==> config.mk <==
export PLATFORM = ihp-sg13g2
export DESIGN_NAME = updown_cntr_param_flat
export DESIGN_NICKNAME = d
export VERILOG_FILES = /design/src/rtl/updown_cntr_param_pkg.sv /design/src/rtl/updown_cntr_param_if.sv /design/src/rtl/updown_cntr_param_next_val.sv /design/src/rtl/updown_cntr_param.sv /design/src/flat_wrapper.sv
export SDC_FILE = /design/constraint.sdc
export NUM_CORES = 1
export LEC_CHECK = 0
export BUFFER_PORTS_ARGS = -buffer_cell sg13g2_buf_2
export CORE_AREA = 17 17 80 83
export DETAILED_ROUTE_END_ITERATION = 10
export DIE_AREA = 0 0 97 100
export PLACE_DENSITY = 0.68
export REMOVE_ABC_BUFFERS = 1
export SLEW_MARGIN = 20
export SYNTH_ARGS = -nofsm -noshare
export SYNTH_HDL_FRONTEND = slang
export SYNTH_SLANG_ARGS = --single-unit
==> constraint.sdc <==
create_clock -name clk -period 2.86 [get_ports clk]
set_input_delay 0.715 -clock clk [delete_from_list [all_inputs] [get_ports clk]]
set_output_delay 0.715 -clock clk [all_outputs]
set_load 0.02 [all_outputs]
==> src/rtl/updown_cntr_param_pkg.sv <==
// Shared definitions for the parametrised up/down counter family:
// mode constants, per-cycle operation encoding and the parameter legality rule.
package updown_cntr_param_pkg;

  localparam int CNTR_WRAP = 0;
  localparam int CNTR_SAT  = 1;

  typedef enum logic [1:0] {
    OP_HOLD,
    OP_LOAD,
    OP_INC,
    OP_DEC
  } cntr_op_e;

  // Reused by future pointer counters so every instance rejects the same bad shapes.
  function automatic bit cntr_params_ok(int width, int max_val, int step, int sat);
    longint lim;
    if (width < 1 || width > 30) return 1'b0;
    lim = (longint'(1) << width) - 1;
    return (max_val >= 1) && (longint'(max_val) <= lim) &&
           (step >= 1) && (step <= max_val) &&
           (sat == CNTR_WRAP || sat == CNTR_SAT);
  endfunction

endpackage

==> src/rtl/updown_cntr_param_if.sv <==
// Control/status bundle between a counter and its owner (heap/FIFO control).
interface updown_cntr_param_if #(parameter int WIDTH = 8);
  logic             load;
  logic [WIDTH-1:0] load_val;
  logic             inc;
  logic             dec;
  logic             clr_flags;
  logic [WIDTH-1:0] q;
  logic             at_max;
  logic             at_zero;
  logic             tc;
  logic             ovf;
  logic             unf;
  logic             load_err;

  modport master (
    output load, load_val, inc, dec, clr_flags,
    input  q, at_max, at_zero, tc, ovf, unf, load_err
  );

  modport slave (
    input  load, load_val, inc, dec, clr_flags,
    output q, at_max, at_zero, tc, ovf, unf, load_err
  );
endinterface

==> src/rtl/updown_cntr_param_next_val.sv <==
// Purely combinational next-count computation: priority decode, boundary
// crossing detection and wrap/clamp, all in WIDTH+1 bits before truncation.
module cntr_next_val
  import updown_cntr_param_pkg::*;
#(
  parameter int WIDTH    = 8,
  parameter int MAX_VAL  = 255,
  parameter int STEP     = 1,
  parameter int SATURATE = CNTR_WRAP
) (
  input  logic [WIDTH-1:0] q,
  input  logic             inc,
  input  logic             dec,
  input  logic             load,
  input  logic [WIDTH-1:0] load_val,
  output logic [WIDTH-1:0] next_q,
  output logic             cross_hi,
  output logic             cross_lo,
  output logic             load_bad
);

  localparam logic [WIDTH:0]   MAX_X  = (WIDTH+1)'(MAX_VAL);
  localparam logic [WIDTH:0]   STEP_X = (WIDTH+1)'(STEP);
  localparam logic [WIDTH:0]   ONE_X  = (WIDTH+1)'(1);
  localparam logic [WIDTH-1:0] MAX_Q  = WIDTH'(MAX_VAL);

  cntr_op_e       op;
  logic [WIDTH:0] q_x;
  logic [WIDTH:0] up;
  logic [WIDTH:0] up_wrap;
  logic [WIDTH:0] dn;
  logic [WIDTH:0] dn_wrap;

  assign q_x     = {1'b0, q};
  assign up      = q_x + STEP_X;
  assign up_wrap = up - MAX_X - ONE_X;
  assign dn      = q_x - STEP_X;
  // q < STEP <= MAX_VAL here, so q + MAX_VAL + 1 never exceeds WIDTH+1 bits.
  assign dn_wrap = q_x + MAX_X + ONE_X - STEP_X;

  always_comb begin
    op = OP_HOLD;
    if (load)              op = OP_LOAD;
    else if (inc && !dec)  op = OP_INC;
    else if (dec && !inc)  op = OP_DEC;
  end

  always_comb begin
    next_q   = q;
    cross_hi = 1'b0;
    cross_lo = 1'b0;
    load_bad = 1'b0;
    case (op)
      OP_LOAD: begin
        if ({1'b0, load_val} > MAX_X) begin
          next_q   = MAX_Q;
          load_bad = 1'b1;
        end else begin
          next_q = load_val;
        end
      end
      OP_INC: begin
        if (up > MAX_X) begin
          cross_hi = 1'b1;
          next_q   = (SATURATE == CNTR_SAT) ? MAX_Q : WIDTH'(up_wrap);
        end else begin
          next_q = WIDTH'(up);
        end
      end
      OP_DEC: begin
        if (q_x >= STEP_X) begin
          next_q = WIDTH'(dn);
        end else begin
          cross_lo = 1'b1;
          next_q   = (SATURATE == CNTR_SAT) ? '0 : WIDTH'(dn_wrap);
        end
      end
      default: ;
    endcase
  end

endmodule

==> src/rtl/updown_cntr_param.sv <==
// Parametrised up/down size/pointer counter: holds q, the terminal-count pulse
// and sticky ovf/unf/load_err, with at_max/at_zero decoded straight from q.
module updown_cntr_param
  import updown_cntr_param_pkg::*;
#(
  parameter int WIDTH    = 8,
  parameter int MAX_VAL  = 255,
  parameter int STEP     = 1,
  parameter int SATURATE = CNTR_WRAP
) (
  input  logic              clk,
  input  logic              reset,
  updown_cntr_param_if.slave bus
);

  generate
    if (!cntr_params_ok(WIDTH, MAX_VAL, STEP, SATURATE)) begin : g_bad_params
      $error("updown_cntr_param: illegal WIDTH/MAX_VAL/STEP/SATURATE combination");
    end
  endgenerate

  logic [WIDTH-1:0] q_r;
  logic [WIDTH-1:0] next_q;
  logic             cross_hi;
  logic             cross_lo;
  logic             load_bad;
  logic             tc_r;
  logic             ovf_r;
  logic             unf_r;
  logic             load_err_r;

  cntr_next_val #(
    .WIDTH    (WIDTH),
    .MAX_VAL  (MAX_VAL),
    .STEP     (STEP),
    .SATURATE (SATURATE)
  ) u_next (
    .q        (q_r),
    .inc      (bus.inc),
    .dec      (bus.dec),
    .load     (bus.load),
    .load_val (bus.load_val),
    .next_q   (next_q),
    .cross_hi (cross_hi),
    .cross_lo (cross_lo),
    .load_bad (load_bad)
  );

  // A fresh event in the same cycle as clr_flags leaves the flag set.
  always_ff @(posedge clk) begin
    if (reset) begin
      q_r        <= '0;
      tc_r       <= 1'b0;
      ovf_r      <= 1'b0;
      unf_r      <= 1'b0;
      load_err_r <= 1'b0;
    end else begin
      q_r        <= next_q;
      tc_r       <= cross_hi | cross_lo;
      ovf_r      <= (ovf_r      & ~bus.clr_flags) | cross_hi;
      unf_r      <= (unf_r      & ~bus.clr_flags) | cross_lo;
      load_err_r <= (load_err_r & ~bus.clr_flags) | load_bad;
    end
  end

  assign bus.q        = q_r;
  assign bus.at_max   = (q_r == WIDTH'(MAX_VAL));
  assign bus.at_zero  = (q_r == '0);
  assign bus.tc       = tc_r;
  assign bus.ovf      = ovf_r;
  assign bus.unf      = unf_r;
  assign bus.load_err = load_err_r;

endmodule

==> src/flat_wrapper.sv <==
// flat-port wrapper written by rule: the top's interface ports become plain ports
module updown_cntr_param_flat import updown_cntr_param_pkg::*;
#(
  parameter int WIDTH    = 8,
  parameter int MAX_VAL  = 255,
  parameter int STEP     = 1,
  parameter int SATURATE = CNTR_WRAP
)
  (clk, reset, bus_load, bus_load_val, bus_inc, bus_dec, bus_clr_flags, bus_q, bus_at_max, bus_at_zero, bus_tc, bus_ovf, bus_unf, bus_load_err);
  updown_cntr_param_if #(.WIDTH(WIDTH)) bus_i ();
  input  logic clk;
  input  logic reset;
  input wire logic [$bits(bus_i.load)-1:0] bus_load;
  input wire logic [$bits(bus_i.load_val)-1:0] bus_load_val;
  input wire logic [$bits(bus_i.inc)-1:0] bus_inc;
  input wire logic [$bits(bus_i.dec)-1:0] bus_dec;
  input wire logic [$bits(bus_i.clr_flags)-1:0] bus_clr_flags;
  output wire logic [$bits(bus_i.q)-1:0] bus_q;
  output wire logic [$bits(bus_i.at_max)-1:0] bus_at_max;
  output wire logic [$bits(bus_i.at_zero)-1:0] bus_at_zero;
  output wire logic [$bits(bus_i.tc)-1:0] bus_tc;
  output wire logic [$bits(bus_i.ovf)-1:0] bus_ovf;
  output wire logic [$bits(bus_i.unf)-1:0] bus_unf;
  output wire logic [$bits(bus_i.load_err)-1:0] bus_load_err;
  assign bus_i.load = bus_load;
  assign bus_i.load_val = bus_load_val;
  assign bus_i.inc = bus_inc;
  assign bus_i.dec = bus_dec;
  assign bus_i.clr_flags = bus_clr_flags;
  assign bus_q = bus_i.q;
  assign bus_at_max = bus_i.at_max;
  assign bus_at_zero = bus_i.at_zero;
  assign bus_tc = bus_i.tc;
  assign bus_ovf = bus_i.ovf;
  assign bus_unf = bus_i.unf;
  assign bus_load_err = bus_i.load_err;
  updown_cntr_param #(.WIDTH(WIDTH), .MAX_VAL(MAX_VAL), .STEP(STEP), .SATURATE(SATURATE)) u_core (.clk(clk), .reset(reset), .bus(bus_i));
endmodule
=== Word-level counts from Yosys, hierarchy flattened ===
Index checks and enable logic that the tools add are counted.

* Register bits after elaboration: 12
* Output and inout bits: 14

* Add/sub/neg operators: 7
* Order comparisons: 2
* Equality and inequality tests: 4
* Muxes and demuxes: 10
* Bitwise logic cells: 7
* Reductions and logical operators: 6

{| class="wikitable"
|+ Operators by type and width
! kind !! number
|-
| case mux 8 bit (3 select lines) || 1
|-
| subtractor 8 x 1 -> 8 bit (second input constant) || 3
|-
| two-way mux 8 bit || 2
|-
| adder 8 x 1 -> 9 bit (second input constant) || 1
|-
| > comparator 9 x 8 -> 1 bit (second input constant) || 1
|-
| adder 8 x 1 -> 8 bit (second input constant) || 1
|-
| adder 8 bit (second input constant) || 1
|-
| equality test 8 bit (second input constant) || 1
|-
| >= comparator 8 x 1 -> 1 bit (second input constant) || 1
|-
| logical NOT 8 bit || 1
|-
| subtractor 8 bit (second input constant) || 1
|-
| two-way mux 2 bit || 3
|-
| equality test 2 bit (second input constant) || 2
|-
| two-way mux 1 bit || 4
|-
| bitwise AND 1 bit || 3
|-
| bitwise OR 1 bit || 3
|-
| nonzero test 3 bit || 1
|-
| equality test 2 x 1 -> 1 bit (second input constant) || 1
|-
| logical AND 1 bit || 2
|-
| logical NOT 1 bit || 2
|-
| inverter 1 bit || 1
|}

=== Depth between registers and ports, before layout ===
* Word-level depth: 8
* Depth in mapped cells: 6
* Depth with buffers taken out: 5

=== Cells and area by module ===
Synthesis repeated with hierarchy kept, for this count alone.

* Cell total of the unflattened synthesis: 111
* Area total of the unflattened synthesis: 1,605.6 µm²

{| class="wikitable"
|+ Modules (own cells, without submodules)
! module !! instances !! cells an instance !! area an instance (µm²)
|-
| updown_cntr_param || 1 || 38 || 838.3
|-
| cntr_next_val || 1 || 73 || 767.3
|}

=== Least setup slack after synthesis ===
OpenSTA, ideal clock, no wires.

* Kind: register -> output
* Start: reg u_core.q_r[0] (netlist: u_core.bus.q[0])
* End: out bus_at_max
* Arrival: 0.961 ns
* Data required time: 2.145 ns
* Path slack: 1.184 ns
* Cell stages (with the launch flop): 5
* Cell sequence: dfrbpq_1 buf_16 and4_2 nand3_1 nor3_1

* Longest elaborated chain between the ends: 1

{| class="wikitable"
|+ RTL lines
! item !! RTL line !! source
|-
| from (decl) || updown_cntr_param.sv:22 || <nowiki>logic [WIDTH-1:0] q_r;</nowiki>
|-
| from (signal assigned) || updown_cntr_param.sv:58 || <nowiki>q_r <= next_q;</nowiki>
|-
| equality test 8 bit || updown_cntr_param.sv:67 || <nowiki>assign bus.at_max = (q_r == WIDTH'(MAX_VAL));</nowiki>
|-
| to (decl) || flat_wrapper.sv:19 || <nowiki>output wire logic [$bits(bus_i.at_max)-1:0] bus_at_max;</nowiki>
|}

Every way passes these cells.

=== Worst setup path in the final report ===
* Start: reg u_core.q_r[2] (netlist: u_core.bus.q[2])
* End: out bus_at_max

The elaborated chain is that of the path after synthesis.

==> impl_metrics.ini <==
[run_status]
status = complete, no violations

[clock_tree]
cts_buffers = 3
root_buffer = buf_2
clkSinkCount = 12
clock_latency_ns = 0.17
clk_pin_slew_ns = 0.07
cts.htree.levels = 1
cts_buffer_depth = 2
cts_hold_buf = 0
cts_resized = 0
tritoncts = done
post-cts-setup-buffers = 0

[critical_path]
cp-end-kind = primary output
worstPathRequired_ns = 2.14
reg2reg_slack_ns = 1.68
r2r-start = u_core.bus.q[0]
worst_r2r_endpoint = u_core.bus.q[5]
path_cells = and4_2, nand3_1, nor3_1, buf_2
crit_fanout = 8
cpPeakStageDelay_ns = 0.28
cp_slowest_cell = dfrbpq_1
critPathKind = flip-flop to primary output
r2r_cells = 6
arrival_ns = 1.11
critPathLaunchType = flip-flop

[drt]
wl_metal4_um = 63
wl_metal3_mm = 1.51
vias = 901
metal2Wirelength_mm = 1.70
ant_nets = 0
drc_errors = 0
drt-total-wl_mm = 3.27
firstDrtPassIters = 4
wire_per_inst_um = 20.0
viasPerCell = 5.49
drtIter0Drc = 79

[layout]
drive_gt1_share_pct = 21.3
n_antenna_cell = 0
nNetsFinal = 180
utilization_pct = 52.7
area_delta_synth_final_pct = 16.7

[floorplanning]
num_rows = 16
fp.dieArea_sq_um = 9700
die_w_um = 97
num_tap_cells = 0
io_pins = 28
start_util_pct = 45.2
dieHeight_um = 100
core_area_sq_um = 3770

[global_routing]
grtUsageTotal_pct = 5.27
grt_pass1_wl_mm = 5.52
grt_max_degree = 9
overflow = 0
grt_pass1_vias = 916
grt_antenna_before_repair = 0

[sta]
drv_slew = 0
hold_violations = 0
tns_ns = 0
max_slew_margin_pct = 91.6
worst_pin_slew_ns = 0.211
rsz0062_at_grt = no
setup_ws_ns = 1.03
fin_crit_ns = 1.83
drv_fanout = 0
final-setup-viol-count = 0
finalCritPeriodShare_pct = 64.0
clock-skew-final_ns = 0.00578
fmax_ghz = 0.547

[logic_synthesis]
ys_warn_count = 1
netlist_area_sq_um = 1710
ys.flop_type = dfrbpq_1
ys_ff_latch = 12
synth_seq_area_share_pct = 34.5
synth.distinct_cells = 34
avgSynthCellArea_sq_um = 14.2
synth_cells = 120

[pwr]
powerDensity_nw_per_um2 = 190
ir_drop_mv = 3.56
power_w = 0.000378
power.leakage_nw = 117

[flow_run]
cap_violations = 0

[place]
dp_hpwl_mm = 2.72
pre_cts_slack_ns = 1.17
gp_congestion = 0.468
port_buffers = 27

[worst_hold_path]
holdPathStages = 2
holdPathEnd = u_core.bus.load_err
worstHoldPathType = flip-flop to flip-flop
hold_start = u_core.bus.load_err
==> worst max path at each step <==
| stage | startpoint | end | slack, ns | cells after the start |
|---|---|---|---|---|
| 5_1_grt | u_core.bus.q[2] | bus_at_max | 0.87 | 4 |
| 3_5_place_dp | bus_dec | u_core.bus.q[7] | 1.17 | 7 |
| 4_1_cts | u_core.bus.q[2] | bus_at_max | 1.03 | 4 |
| 6_report | u_core.bus.q[2] | bus_at_max | 1.03 | 4 |
| 3_3_place_gp | bus_dec | u_core.bus.q[7] | 1.16 | 7 |
| 2_1_floorplan | u_core.bus.q[1] | bus_at_max | 1.19 | 3 |
==> flip-flops by register name, summed over array words and instances (netlist names) <==
signal	cells
u_core.bus.load_err	1
u_core.bus.ovf	1
u_core.bus.q	8
u_core.bus.tc	1
u_core.bus.unf	1
==> worst max-delay path: cells and delay by family (launching register included) <==
family | cells | cell delay, ns
AND/OR/NAND/NOR | 3 | 0.52
buffers and inverters | 1 | 0.13
flip-flops | 1 | 0.28
==> power by group <==
group,switching [W],internal [W]
logic,0.0000440,0.0000350
clock network,0.0000347,0.0000210
registers,0.00000783,0.000235
==> layout by cell type (no fill, tap or decap), types with 2 or more instances in the layout <==
master,netlist,routed
or3_2,2,2
nor3_1,3,3
and2_1,3,3
a221oi_1,4,4
o21ai_1,12,12
nor4_1,3,3
tiehi,1,12
nand2b_1,4,4
nor2b_1,5,5
nor2_1,9,9
a21oi_1,11,11
buf_2,2,30
nand4_1,2,2
xnor2_1,4,4
nand2_1,9,9
inv_1,9,9
a22oi_1,3,3
nand3_1,5,5
buf_1,1,11
dfrbpq_1,12,12
==> synthesized netlist by cell type, drive strengths merged, types with 2 or more instances <==
cell type | count | area (sq um)
a21oi | 12 | 114
dfrbpq | 12 | 588
o21ai | 12 | 109
inv | 9 | 49.0
nand2 | 9 | 65.3
nor2 | 9 | 65.3
buf | 8 | 147
nand3 | 5 | 45.4
nor2b | 5 | 45.4
a221oi | 4 | 58.1
nand2b | 4 | 36.3
nor4 | 4 | 54.4
xnor2 | 4 | 58.1
a22oi | 3 | 32.5
and2 | 3 | 27.2
nor3 | 3 | 27.2
or3 | 3 | 41.7
and4 | 2 | 30.8
nand4 | 2 | 21.8
==> through the flow <==
step | area, sq um | hold slack [ns] | cells
after floorplan | 1640 | 0.310 | 123
after CTS | 1990 | 0.287 | 164
final | 1990 | 0.281 | 164
after detailed placement | 1960 | 0.267 | 161
after global placement | 1960 | 0.264 | 161
after global routing | 1990 | 0.301 | 164
==> layout make-up <==
type,instances,area [sq um]
Clock buffer,3,27.2
Fill cell,238,1780
Inverter,9,49.0
Multi-Input combinational cell,90,914
Sequential cell,12,588
Tie cell,12,87.1
Timing Repair Buffer,38,325
==> metal layers <==
layer	up-vias	part of all wire [%]	track usage, %
Metal4	0	1.9	0.160
Metal3	8	46	7.90
Metal2	388	52	14.0
Metal5	-	0	0
Metal1	505	-	-
==> kinds of logic (layout without fill, tap and decap cells) <==
logic type	after synthesis	count (layout)	synth area share, %
flip-flops	12	12	34.5
AND/OR/NAND/NOR	52	52	29.2
buffers and inverters	17	50	11.5
multiplexers	1	1	1.06
other	1	12	0.426
AO/OA/AOI/OAI	32	32	19.1
XOR/XNOR	5	5	4.26
No activity file was read; power rests on OpenSTA's default activity.
